File: src/rtl/queue_enq_arbiter.sv
// Round-robin arbiter sharing one queue enqueue port among NUM_REQ producers,
// with bounded bursts and a zero-latency combinational grant path.
module queue_enq_arbiter #(
    parameter int NUM_REQ    = 4,
    parameter int DATA_WIDTH = 4,
    parameter int MAX_BURST  = 2
) (
    input  logic                          clk,
    input  logic                          rst,
    input  logic [NUM_REQ-1:0]            in_valid,
    input  logic [NUM_REQ*DATA_WIDTH-1:0] in_data,
    output logic [NUM_REQ-1:0]            in_ready,
    output logic                          out_valid,
    output logic [DATA_WIDTH-1:0]         out_data,
    output logic [$clog2(NUM_REQ)-1:0]    out_id,
    input  logic                          out_ready
);

    localparam int ID_W  = $clog2(NUM_REQ);
    localparam int CNT_W = $clog2(MAX_BURST + 1);

    typedef enum logic {IDLE, BURST} state_t;

    state_t           state;
    logic [ID_W-1:0]  owner;
    logic [ID_W-1:0]  ptr;
    logic [CNT_W-1:0] beat_cnt;

    logic [ID_W-1:0]  eptr;
    logic [ID_W-1:0]  g;
    logic [ID_W-1:0]  cand;
    logic             found;
    logic             owner_held;
    logic             any_valid;
    logic             transfer;

    function automatic logic [ID_W-1:0] wrap_inc(input logic [ID_W-1:0] x);
        return (x == ID_W'(NUM_REQ - 1)) ? '0 : x + 1'b1;
    endfunction

    // Handshake: a beat moves when out_valid && out_ready; in_ready is the
    // one-hot grant qualified by out_ready in the same cycle.
    always_comb begin
        owner_held = (state == BURST) && in_valid[owner];
        eptr       = (state == BURST && !in_valid[owner]) ? wrap_inc(owner) : ptr;
        g          = '0;
        cand       = '0;
        found      = 1'b0;
        if (owner_held) begin
            g     = owner;
            found = 1'b1;
        end else begin
            for (int k = 0; k < NUM_REQ; k++) begin
                cand = ID_W'((int'(eptr) + k) % NUM_REQ);
                if (!found && in_valid[cand]) begin
                    g     = cand;
                    found = 1'b1;
                end
            end
        end
        any_valid = rst && (|in_valid);
        transfer  = any_valid && out_ready;
        out_valid = any_valid;
        out_id    = any_valid ? g : '0;
        out_data  = any_valid ? in_data[int'(g)*DATA_WIDTH +: DATA_WIDTH] : '0;
        in_ready  = transfer ? (NUM_REQ'(1) << g) : '0;
    end

    always_ff @(posedge clk or negedge rst) begin
        if (!rst) begin
            state    <= IDLE;
            owner    <= '0;
            beat_cnt <= '0;
            ptr      <= '0;
        end else if (owner_held) begin
            // Owner still requesting: count beats, stall holds everything.
            if (transfer) begin
                if (beat_cnt + 1'b1 == CNT_W'(MAX_BURST)) begin
                    state <= IDLE;
                    ptr   <= wrap_inc(owner);
                end else begin
                    beat_cnt <= beat_cnt + 1'b1;
                end
            end
        end else if (!transfer) begin
            state <= IDLE;
            ptr   <= eptr;
        end else if (MAX_BURST == 1) begin
            state <= IDLE;
            ptr   <= wrap_inc(g);
        end else begin
            state    <= BURST;
            owner    <= g;
            beat_cnt <= CNT_W'(1);
        end
    end

endmodule
File: config.mk
export PLATFORM = asap7
export DESIGN_NAME = queue_enq_arbiter
export DESIGN_NICKNAME = d
export VERILOG_FILES = /design/src/rtl/queue_enq_arbiter.sv
export SDC_FILE = /design/constraint.sdc
export NUM_CORES = 1
export LEC_CHECK = 0
export BUFFER_PORTS_ARGS = -buffer_cell BUFx2_ASAP7_75t_R
export CAP_MARGIN = 20
export CORE_MARGIN = 1
export CORE_UTILIZATION = 35
export CORNER = WC
export DETAILED_ROUTE_END_ITERATION = 7
export PLACE_DENSITY = 0.6
export SETUP_SLACK_MARGIN = 2.0
export SLEW_MARGIN = 20
export SYNTH_ARGS = -nofsm -noshare
export SYNTH_HDL_FRONTEND = slang
export SYNTH_SLANG_ARGS = --single-unit
File: constraint.sdc
# times in ps, capacitances in fF
create_clock -name clk -period 615 [get_ports clk]
set_clock_uncertainty 10 [all_clocks]
set_input_delay 123 -clock clk [delete_from_list [all_inputs] [get_ports clk]]
set_output_delay 123 -clock clk [all_outputs]
set_load 5 [all_outputs]
==> flow_metrics.py, run 1 <==
metrics = {
    "power": {
        "p_leak_uw": 0.268,
        "power_frac_seq_pct": 9.6,
        "power.switching_uw": 84.3,
        "p_comb_share_pct": 85.9,
        "p_clk_share_pct": 4.5,
        "switching_share_pct": 44.2,
        "power_density_mw_per_mm2": 8340,
        "cell_internal_pwr_uw": 106,
        "ir_drop_mv": 1.77,
    },
    "timing": {
        "fmax_mhz": 1320,
        "setup_viol": 10,
        "fin_crit_sh_pct": 123,
        "worst_slack_ps": -143,
        "slew_viol_final": 0,
        "rsz0062_at_grt": "yes",
        "tightest_slew_ps": 87.9,
        "period_minus_slack_ps": 758,
        "hold_violations": 0,
        "hold_slack_ps": 58.0,
        "max-slew-margin-rel_pct": 72.5,
    },
    "detailed_routing": {
        "drt_iter0_markers": 33,
        "drc": 0,
        "drt_wl_total_um": 414,
        "num_vias": 1544,
        "postRouteAntennaNets": 0,
        "dr.pass1.iters": 4,
        "wire_per_inst_um": 1.64,
        "vias_per_cell": 6.13,
    },
    "clock_network": {
        "cts-root-buf": "BUFx2",
        "cts_tree": "done",
        "cts_buffer_depth": 2,
        "clk_pin_slew_worst_paths_ps": 21,
        "cts_sinks": 7,
        "numCtsBuffers": 3,
        "clkLatencyLatePin_ps": 53,
        "hold_buffers": 0,
        "htreeDepth": 1,
    },
    "yosys": {
        "yosys-top-cells-area": "DFFASRHQNx1, OA211x2, AND2x2, BUFx6f, AO221x1",
        "ys_seq_elements": 7,
        "synth_comb_area_leader": "compound AO/OA/AOI/OAI gates",
        "ys.flop_type": "DFFASRHQNx1",
        "synth_xor_area_share_pct": 1.04,
        "avgSynthCellArea_um2": 0.120,
        "yosysSeqAreaShare_pct": 17.2,
        "async_flop_share_pct": 100,
        "yosysTopAreaCell": "DFFASRHQNx1",
        "synthesis.area_um2": 15.4,
        "yosys_warnings": 1,
        "yosys.area_share.simple_pct": 31.7,
        "synth_adder_area_share_pct": 0.851,
        "synth_compound_gate_area_share_pct": 38.1,
        "synthCells": 128,
        "synth_top_area_share_pct": 17.2,
        "synth_cell_types": 33,
    },
    "setup_path": {
        "required_ps": 482,
        "cp-start-kind": "flip-flop",
        "crit_fanout": 5,
        "crit_arrival_ps": 625,
        "rrSetupSlack_ps": 61,
        "critical_path_class": "reg -> out",
        "end_kind": "output pin",
    },
    "status": {
        "outcome": "finished, violations left",
        "violations": "setup timing",
    },
    "placed_design": {
        "place_area_um2": 21.0,
        "routabilityCongestion": 0.548,
        "dp_hpwl_um": 334,
        "io_buffers": 33,
    },
    "grt": {
        "grt_pass1_vias": 1435,
        "grt_usage_pct": 6.72,
        "grt_pass1_wl_um": 666,
        "overflow": 0,
        "grt_max_degree": 11,
    },
    "floorplanning": {
        "pin_count": 34,
        "num_rows": 24,
        "dieArea_um2": 74.6,
        "die_y_um": 8.64,
        "initial_core_util_pct": 36.1,
        "coreArea_um2": 42.7,
        "fp.dieW_um": 8.64,
    },
    "job": {
        "max-cap-violations": 0,
    },
    "finish": {
        "syn2layout_area_growth_pct": 48.4,
        "layout-drive-gt1-share_pct": 61.3,
        "final_area_um2": 22.9,
        "fin_nets": 228,
        "antenna_cells": 0,
    },
    "worst_hold_path": {
        "hold_class": "in -> async",
    },
}
-- synthesized netlist by cell type, drive strengths merged, types with 4 or more instances --
| master | number |
|---|---|
| AO21 | 8 |
| AND3 | 8 |
| AND4 | 4 |
| AOI211 | 4 |
| AND2 | 14 |
| INV | 11 |
| DFFASRHQN | 7 |
| OA21 | 6 |
| NOR2 | 5 |
| AO22 | 4 |
| BUF | 9 |
| OA211 | 10 |
| OR4 | 4 |
| NAND2 | 9 |
| AO221 | 6 |
-- layer usage --
layer | vias to the layer above | share of wire (%) | routed length (µm) | GRT usage, %
M6 | 0 | 0 | 0 | 0
M7 | - | 0 | 0 | 0
M5 | 0 | 1.7 | 7 | 0.855
M4 | 11 | 9.9 | 41 | 2.12
M2 | 813 | 39 | 160 | 15.0
M3 | 95 | 50 | 205 | 14.2
M1 | 625 | - | - | -
-- cell usage in the layout (no fill, tap or decap), types with 4 or more instances in the layout --
cell,netlist,layout
BUFx6f,7,8
INVx1,11,11
BUFx3,1,11
AND2x2,13,12
AOI211x1,4,4
NOR2x1,5,4
AO21x1,8,7
BUFx2,1,59
AO22x1,4,4
TIEHIx1,1,7
AO221x1,6,6
NAND2x1,9,8
OA21x2,6,6
OA211x2,10,10
DFFASRHQNx1,7,7
AND3x1,8,6
-- flip-flops by register name (all words and copies together) (netlist names) --
signal and cells:
state 1, owner 2, ptr 2, beat_cnt 2
-- logic make-up (layout without fill, tap and decap cells) --
| family | Yosys count | count (layout) |
|---|---|---|
| xor gates and xnor gates | 1 | 1 |
| DFF | 7 | 7 |
| AOI/OAI and AO/OA | 47 | 48 |
| other | 1 | 7 |
| and+or+nand+nor | 51 | 51 |
| adders and majority gates | 1 | 1 |
| buffers and inverters | 20 | 89 |
-- critical path, stage by stage (launching register included) --
cell and delay, ps:
DFFASRHQNx1 111, AND2x2 51, AO211x2 46, OA211x2 56, AO221x1 52, OR4x1 78, BUFx3 43, AO221x1 44
OA211x2 56, BUFx6f 32
-- metrics by stage --
step,setup TNS [ps],instances,setup slack (ps),total power [µW],utilization [%]
floorplan,-386,134,-73.9,135,-
global placement,-993,240,-113,159,49.2
detailed placement,-1054,240,-122,161,49.2
CTS,-1233,251,-143,187,53.1
global route,-1440,252,-163,198,53.6
finish,-1229,252,-143,191,53.6
-- what timing repair did --
| action | in CTS | in global routing |
|---|---|---|
| gates cloned | 2 | 0 |
| pin swaps | 8 | 3 |
| setup endpoints to repair | 10 | 10 |
| resized for setup | 28 | 4 |
| setup buffers | 5 | 1 |
-- final timing paths --
check	from	to	depth (start not counted)
setup / recovery	owner[0]	out_data[3]	9
hold / removal	rst	beat_cnt[1]	1
setup reg to reg	owner[0]	owner[1]	12
hold reg to reg	beat_cnt[1]	beat_cnt[1]	1
max in group asynchronous	rst	ptr[1]	1
min in group clk	beat_cnt[1]	beat_cnt[1]	1
-- final cells by class --
cell class | count | area (µm²)
fillers | 247 | 19.8
multi-input cells | 101 | 11.6
repair buffers | 74 | 6.14
flip-flops and latches | 7 | 2.65
well taps | 48 | 1.40
inverters | 11 | 0.481
tie cells | 7 | 0.306
clock buffers | 4 | 0.292
-- power by group through the flow --
stage | Clock [µW] | Sequential (µW) | Combinational [µW]
floorplan | 0 | 19.4 | 115
global placement | 0 | 18.4 | 141
detailed placement | 0 | 18.6 | 142
CTS | 8.83 | 18.4 | 160
global route | 9.18 | 18.6 | 170
finish | 8.61 | 18.3 | 164
(Power assumes the default switching activity.)
==> run 2, diff against run 1 <==
Settings changed: CORE_UTILIZATION 35 to 48, PLACE_DENSITY 0.6 to 0.8.
==> run 2 against run 1 <==
  * The run still ends with setup timing unresolved
  * Non-clock buffer count increased by 3
  * Worst setup slack got worse by 16 ps
  * Maximum frequency decreased by 2.0%
  * Final cell count decreased by 1.6%
  * Clock-buffer cell count unchanged
  * Critical path depth increased by 1
  * Critical endpoint is now out_data[2]
  * Largest power group unchanged
==> flow_metrics.py, run 2 (synthesized netlist as in run 1, its figures left out) <==
metrics = {
    "status": {
        "outcome": "finished, violations left",
        "violations": "setup timing",
    },
    "finish": {
        "fin_nets": 232,
        "finalNonFillerCells": 248,
        "layout_common_cells": "BUFx2, AND2x2, BUFx3",
        "final_area_um2": 23.1,
        "antenna_cells": 0,
        "top_regs": "beat_cnt (2), owner (2), ptr (2)",
        "syn2layout_area_growth_pct": 50.0,
        "layout-drive-gt1-share_pct": 61.5,
        "final_common_cell": "BUFx2",
    },
    "floorplanning": {
        "initial_core_util_pct": 50.8,
        "die_y_um": 7.67,
        "dieArea_um2": 58.8,
        "fp.dieW_um": 7.67,
        "num_rows": 20,
        "coreArea_um2": 30.3,
        "pin_count": 34,
    },
    "detailed_routing": {
        "postRouteAntennaNets": 0,
        "drt_iter0_markers": 40,
        "drc": 0,
        "vias_per_cell": 6.65,
        "wl_m3_um": 202,
        "dr.pass1.iters": 3,
        "routedLengthm2_um": 150,
        "wire_per_inst_um": 1.67,
        "num_vias": 1650,
        "drt_wl_total_um": 414,
        "dr_wl_m4_um": 42,
    },
    "timing": {
        "rsz0062_at_grt": "yes",
        "period_minus_slack_ps": 774,
        "hold_violations": 0,
        "slew_viol_final": 0,
        "hold_slack_ps": 56.9,
        "tightest_slew_ps": 95.0,
        "max-slew-margin-rel_pct": 70.3,
        "worst_slack_ps": -159,
        "fin_crit_sh_pct": 126,
        "fmax_mhz": 1290,
        "setup_viol": 10,
    },
    "grt": {
        "overflow": 0,
        "grt_pass1_vias": 1524,
        "grt_usage_pct": 8.31,
        "grt_most_used_layer": "M2",
        "grt_util_m3_pct": 17.0,
        "grt_max_degree": 11,
        "grtUsagem2_pct": 19.4,
        "grt_pass1_wl_um": 652,
        "grt_use_m4_pct": 0.919,
    },
    "worst_hold_path": {
        "hold_class": "in -> async",
    },
    "setup_path": {
        "rrSetupSlack_ps": 29,
        "crit-reg2reg-capture": "owner[1]",
        "crit_fanout": 6,
        "cpMaxStageDelayCell": "DFFASRHQNx1",
        "cp-start-kind": "flip-flop",
        "rr_startpoint": "owner[0]",
        "cpPeakStageDelay_ps": 125,
        "required_ps": 482,
        "r2r_cells": 12,
        "cp_cell_sequence": "AND2x2, AO211x2, OA211x2, AO221x1, OR4x1, BUFx3, NAND2x2, AO221x1, OA211x2, BUFx6f",
        "cp_top_family": "compound AO/OA/AOI/OAI gates",
        "crit_arrival_ps": 641,
        "critical_path_class": "reg -> out",
        "critPathBufInv": 2,
        "end_kind": "output pin",
    },
    "power": {
        "p_leak_uw": 0.277,
        "power_uw": 200,
        "power_density_mw_per_mm2": 8650,
        "ir_drop_mv": 5.28,
    },
    "clock_network": {
        "numCtsBuffers": 3,
        "cts-root-buf": "BUFx2",
        "cts_sinks": 7,
        "hold_buffers": 0,
        "clk_pin_slew_worst_paths_ps": 22,
        "cts_buffer_depth": 2,
        "htreeDepth": 1,
        "cts_tree": "done",
        "clkLatencyLatePin_ps": 54,
    },
    "placed_design": {
        "routabilityCongestion": 0.564,
        "dp_hpwl_um": 317,
        "place_worst_setup_slack_ps": -123,
        "dp.cells": 232,
        "io_buffers": 33,
        "place_area_um2": 20.8,
    },
    "job": {
        "max-cap-violations": 0,
    },
}
## run 2: stage by stage
step	TNS, ps	util [%]
after floorplan	-386	-
after global placement	-931	68.6
after detailed placement	-1008	68.6
after CTS	-1310	75.1
after global routing	-1550	76.2
final	-1413	76.2
## run 2: power by group
group	switching, µW	internal, µW	leakage, µW
clock	3.60	5.07	0.00377
sequential	3.79	15.1	0.0177
combinational	80.2	91.7	0.256
## run 2: routing by layer
| metal | up-vias | share of wire (%) |
|---|---|---|
| M7 | - | 0 |
| M6 | 0 | 0 |
| M5 | 0 | 4.6 |
| M4 | 20 | 10 |
| M3 | 142 | 49 |
| M2 | 854 | 36 |
| M1 | 634 | - |
## run 2: worst max-delay path by stage
stage             endpoint   startpoint  slack (ps)  cells after the start
2_1_floorplan  out_data[0]     owner[1]         -74                     10
3_3_place_gp   out_data[1]  in_valid[2]        -111                     10
3_5_place_dp   out_data[2]  in_valid[2]        -123                     10
4_1_cts        out_data[2]     owner[0]        -150                     11
5_1_grt        out_data[1]     owner[0]        -174                     10
6_report       out_data[2]     owner[0]        -159                     10
## run 2: cell type report
| cell class | count | area (µm²) |
|---|---|---|
| Multi-Input combinational cell | 102 | 11.6 |
| Fill cell | 136 | 7.22 |
| Timing Repair Buffer | 77 | 6.56 |
| Sequential cell | 7 | 2.65 |
| Tap cell | 40 | 1.17 |
| Inverter | 11 | 0.496 |
| Tie cell | 7 | 0.306 |
| Clock buffer | 4 | 0.292 |
## run 2: what timing repair did
item	CTS	global route
pin swaps	11	7
setup buffers	6	3
endpoints found under the hold margin	0	0
gates resized for setup	31	3
cloned	3	0
endpoints found under the setup margin	10	10
## run 2: worst reg2reg max path, stage by stage, from the launching register on
cell,delay [ps]
DFFASRHQNx1,120
AND2x2,55
BUFx6f,27
AO211x2,36
OA21x2,40
AND5x1,61
AO221x1,39
BUFx3,33
NOR3x1,20
BUFx2,36
BUFx2,29
NAND2x1,17
OA21x2,34
==> run 3, diff against run 2 <==
Settings changed: ABC_AREA from default to 1, CORE_UTILIZATION 48 to 50.
==> run 3 against run 2 <==
  * Synthesized cell count increased by 52%
  * Global-route usage grew 0.95 points
  * Final cell count up 38%
  * Design area rose by 35%
  * The flow still finishes with violations (setup timing)
  * Flip-flop and latch count stayed put
  * Synthesized area up 38%
  * Worst setup slack worse by 89 ps
  * Non-clock buffer count up 20
  * Critical path depth is 6 higher
  * Sequential share of layout area down 3.0 points
  * First-iteration DRC count decreased by 33%
  * Critical endpoint is now out_data[1]
==> flow_metrics.py, run 3 <==
metrics = {
    "yosys": {
        "synthesis.area_um2": 21.2,
        "synth_cell_types": 31,
        "yosys-top-cells-area": "AOI21x1, OAI21x1, DFFASRHQNx1, NOR2x1, INVx1",
        "yosysMostFrequentCell": "INVx1",
        "async_flop_share_pct": 100,
        "avgSynthCellArea_um2": 0.109,
        "ys_seq_elements": 7,
        "synthCells": 194,
        "yosysSeqAreaShare_pct": 12.5,
        "yosys_warnings": 1,
        "synth_commonest_cells": "INVx1, AOI21x1, OAI21x1",
        "ys.flop_type": "DFFASRHQNx1",
        "yosysTopAreaCell": "AOI21x1",
        "synth_top_area_share_pct": 17.6,
    },
    "worst_hold_path": {
        "hold_class": "in -> async",
    },
    "setup_path": {
        "cp_top_family": "simple AND/OR/NAND/NOR gates",
        "cp_cell_sequence": "BUFx6f, OAI21x1, NOR2x2, NOR2x2, NAND3x1, NAND2x2, XOR2x2, NAND2x2, AO21x1, AND2x4, NAND2x2, OAI21x1, BUFx3, OAI21x1, AOI21x1, BUFx3",
        "r2r_cells": 16,
        "critPathBufInv": 3,
        "critical_path_class": "reg -> out",
        "crit-reg2reg-capture": "owner[1]",
        "end_kind": "output pin",
        "cpPeakStageDelay_ps": 101,
        "cpMaxStageDelayCell": "DFFASRHQNx1",
        "required_ps": 482,
        "cp-start-kind": "flip-flop",
        "rrSetupSlack_ps": -76,
        "crit_arrival_ps": 730,
        "crit_fanout": 6,
        "rr_startpoint": "owner[0]",
    },
    "finish": {
        "layout_common_cells": "BUFx2, INVx1, AOI21x1",
        "syn2layout_area_growth_pct": 46.9,
        "fin_nets": 319,
        "layout-drive-gt1-share_pct": 47.1,
        "finalNonFillerCells": 341,
        "final_common_cell": "BUFx2",
        "final_area_um2": 31.2,
        "final_util_pct": 77.5,
        "antenna_cells": 0,
        "top_regs": "beat_cnt (2), owner (2), ptr (2)",
    },
    "placed_design": {
        "dp.cells": 332,
        "place_area_um2": 29.7,
        "dp_hpwl_um": 408,
        "io_buffers": 33,
        "routabilityCongestion": 0.547,
    },
    "timing": {
        "hold_violations": 0,
        "fin_crit_sh_pct": 140,
        "setup_viol": 12,
        "tightest_slew_ps": 91.4,
        "period_minus_slack_ps": 863,
        "rsz0062_at_grt": "yes",
        "worst_slack_ps": -248,
        "slew_viol_final": 0,
        "fmax_mhz": 1160,
        "max-slew-margin-rel_pct": 71.4,
        "hold_slack_ps": 52.7,
    },
    "detailed_routing": {
        "num_vias": 1998,
        "dr.pass1.iters": 4,
        "postRouteAntennaNets": 0,
        "wire_per_inst_um": 1.47,
        "vias_per_cell": 5.86,
        "drt_iter0_markers": 27,
        "drt_wl_total_um": 500,
        "drc": 0,
    },
    "floorplanning": {
        "num_rows": 23,
        "fp.dieW_um": 8.52,
        "die_y_um": 8.52,
        "initial_core_util_pct": 52.8,
        "coreArea_um2": 40.2,
        "dieArea_um2": 72.6,
        "pin_count": 34,
    },
    "status": {
        "violations": "setup timing",
        "outcome": "finished, violations left",
    },
    "clock_network": {
        "hold_buffers": 0,
        "cts-root-buf": "BUFx2",
        "clk_pin_slew_worst_paths_ps": 26,
        "cts_sinks": 7,
        "clkLatencyLatePin_ps": 56,
        "htreeDepth": 1,
        "cts_buffer_depth": 2,
        "numCtsBuffers": 3,
        "cts_tree": "done",
    },
    "grt": {
        "overflow": 0,
        "grt_usage_pct": 9.26,
        "grt_max_degree": 13,
        "grt_pass1_vias": 2010,
        "grt_pass1_wl_um": 841,
    },
    "job": {
        "max-cap-violations": 0,
    },
}
-- run 3: kinds of logic after synthesis --
logic type / Yosys count / share of synthesized area [%]
XOR/XNOR: 3 / 2.26
other: 1 / 0.206
AO/OA/AOI/OAI: 69 / 37.2
AND/OR/NAND/NOR: 68 / 35.1
buffers and inverters: 46 / 12.8
flip-flops: 7 / 12.5
-- run 3: timing repair --
item	4_1_cts	5_1_grt
gates resized for setup	29	3
setup endpoints to repair	12	12
setup buffers	2	3
pin swaps	13	15
-- run 3: final cells by class --
class	instances	area (µm²)
tie	7	0.306
tap	46	1.34
sequential	7	2.65
fill	200	9.04
timing repair buffer	97	8.54
clock buffer	4	0.292
inverter	40	2.03
multi-input combinational	140	16.0
-- run 3: how the worst max path moves through the flow --
stage | endpoint | start | cells past startpoint
CTS | out_data[0] | owner[0] | 17
global route | out_data[1] | owner[0] | 16
detailed placement | out_data[0] | in_valid[3] | 16
finish | out_data[1] | owner[0] | 16
global placement | in_ready[0] | in_valid[2] | 15
floorplan | out_data[1] | owner[1] | 14
-- run 3: metal layers --
metal  wire [µm]  up-vias  track usage (%)
M1             -      814                -
M2           170     1080             18.2
M3           267       89             20.7
M4            46       15             3.39
M5            15        0             2.19
M6             0        0                0
M7             0        -                0
-- run 3: metrics by stage --
step / worst slack (ps) / TNS [ps]
3_3_place_gp: -178 / -1814
4_1_cts: -242 / -2411
5_1_grt: -277 / -2781
6_report: -248 / -2475
2_1_floorplan: -187 / -1839
3_5_place_dp: -187 / -1901
Power of run 3 is left out: the tool's default activity adds up to more than one toggle a clock period on the data nets, which glitch-free logic cannot reach.
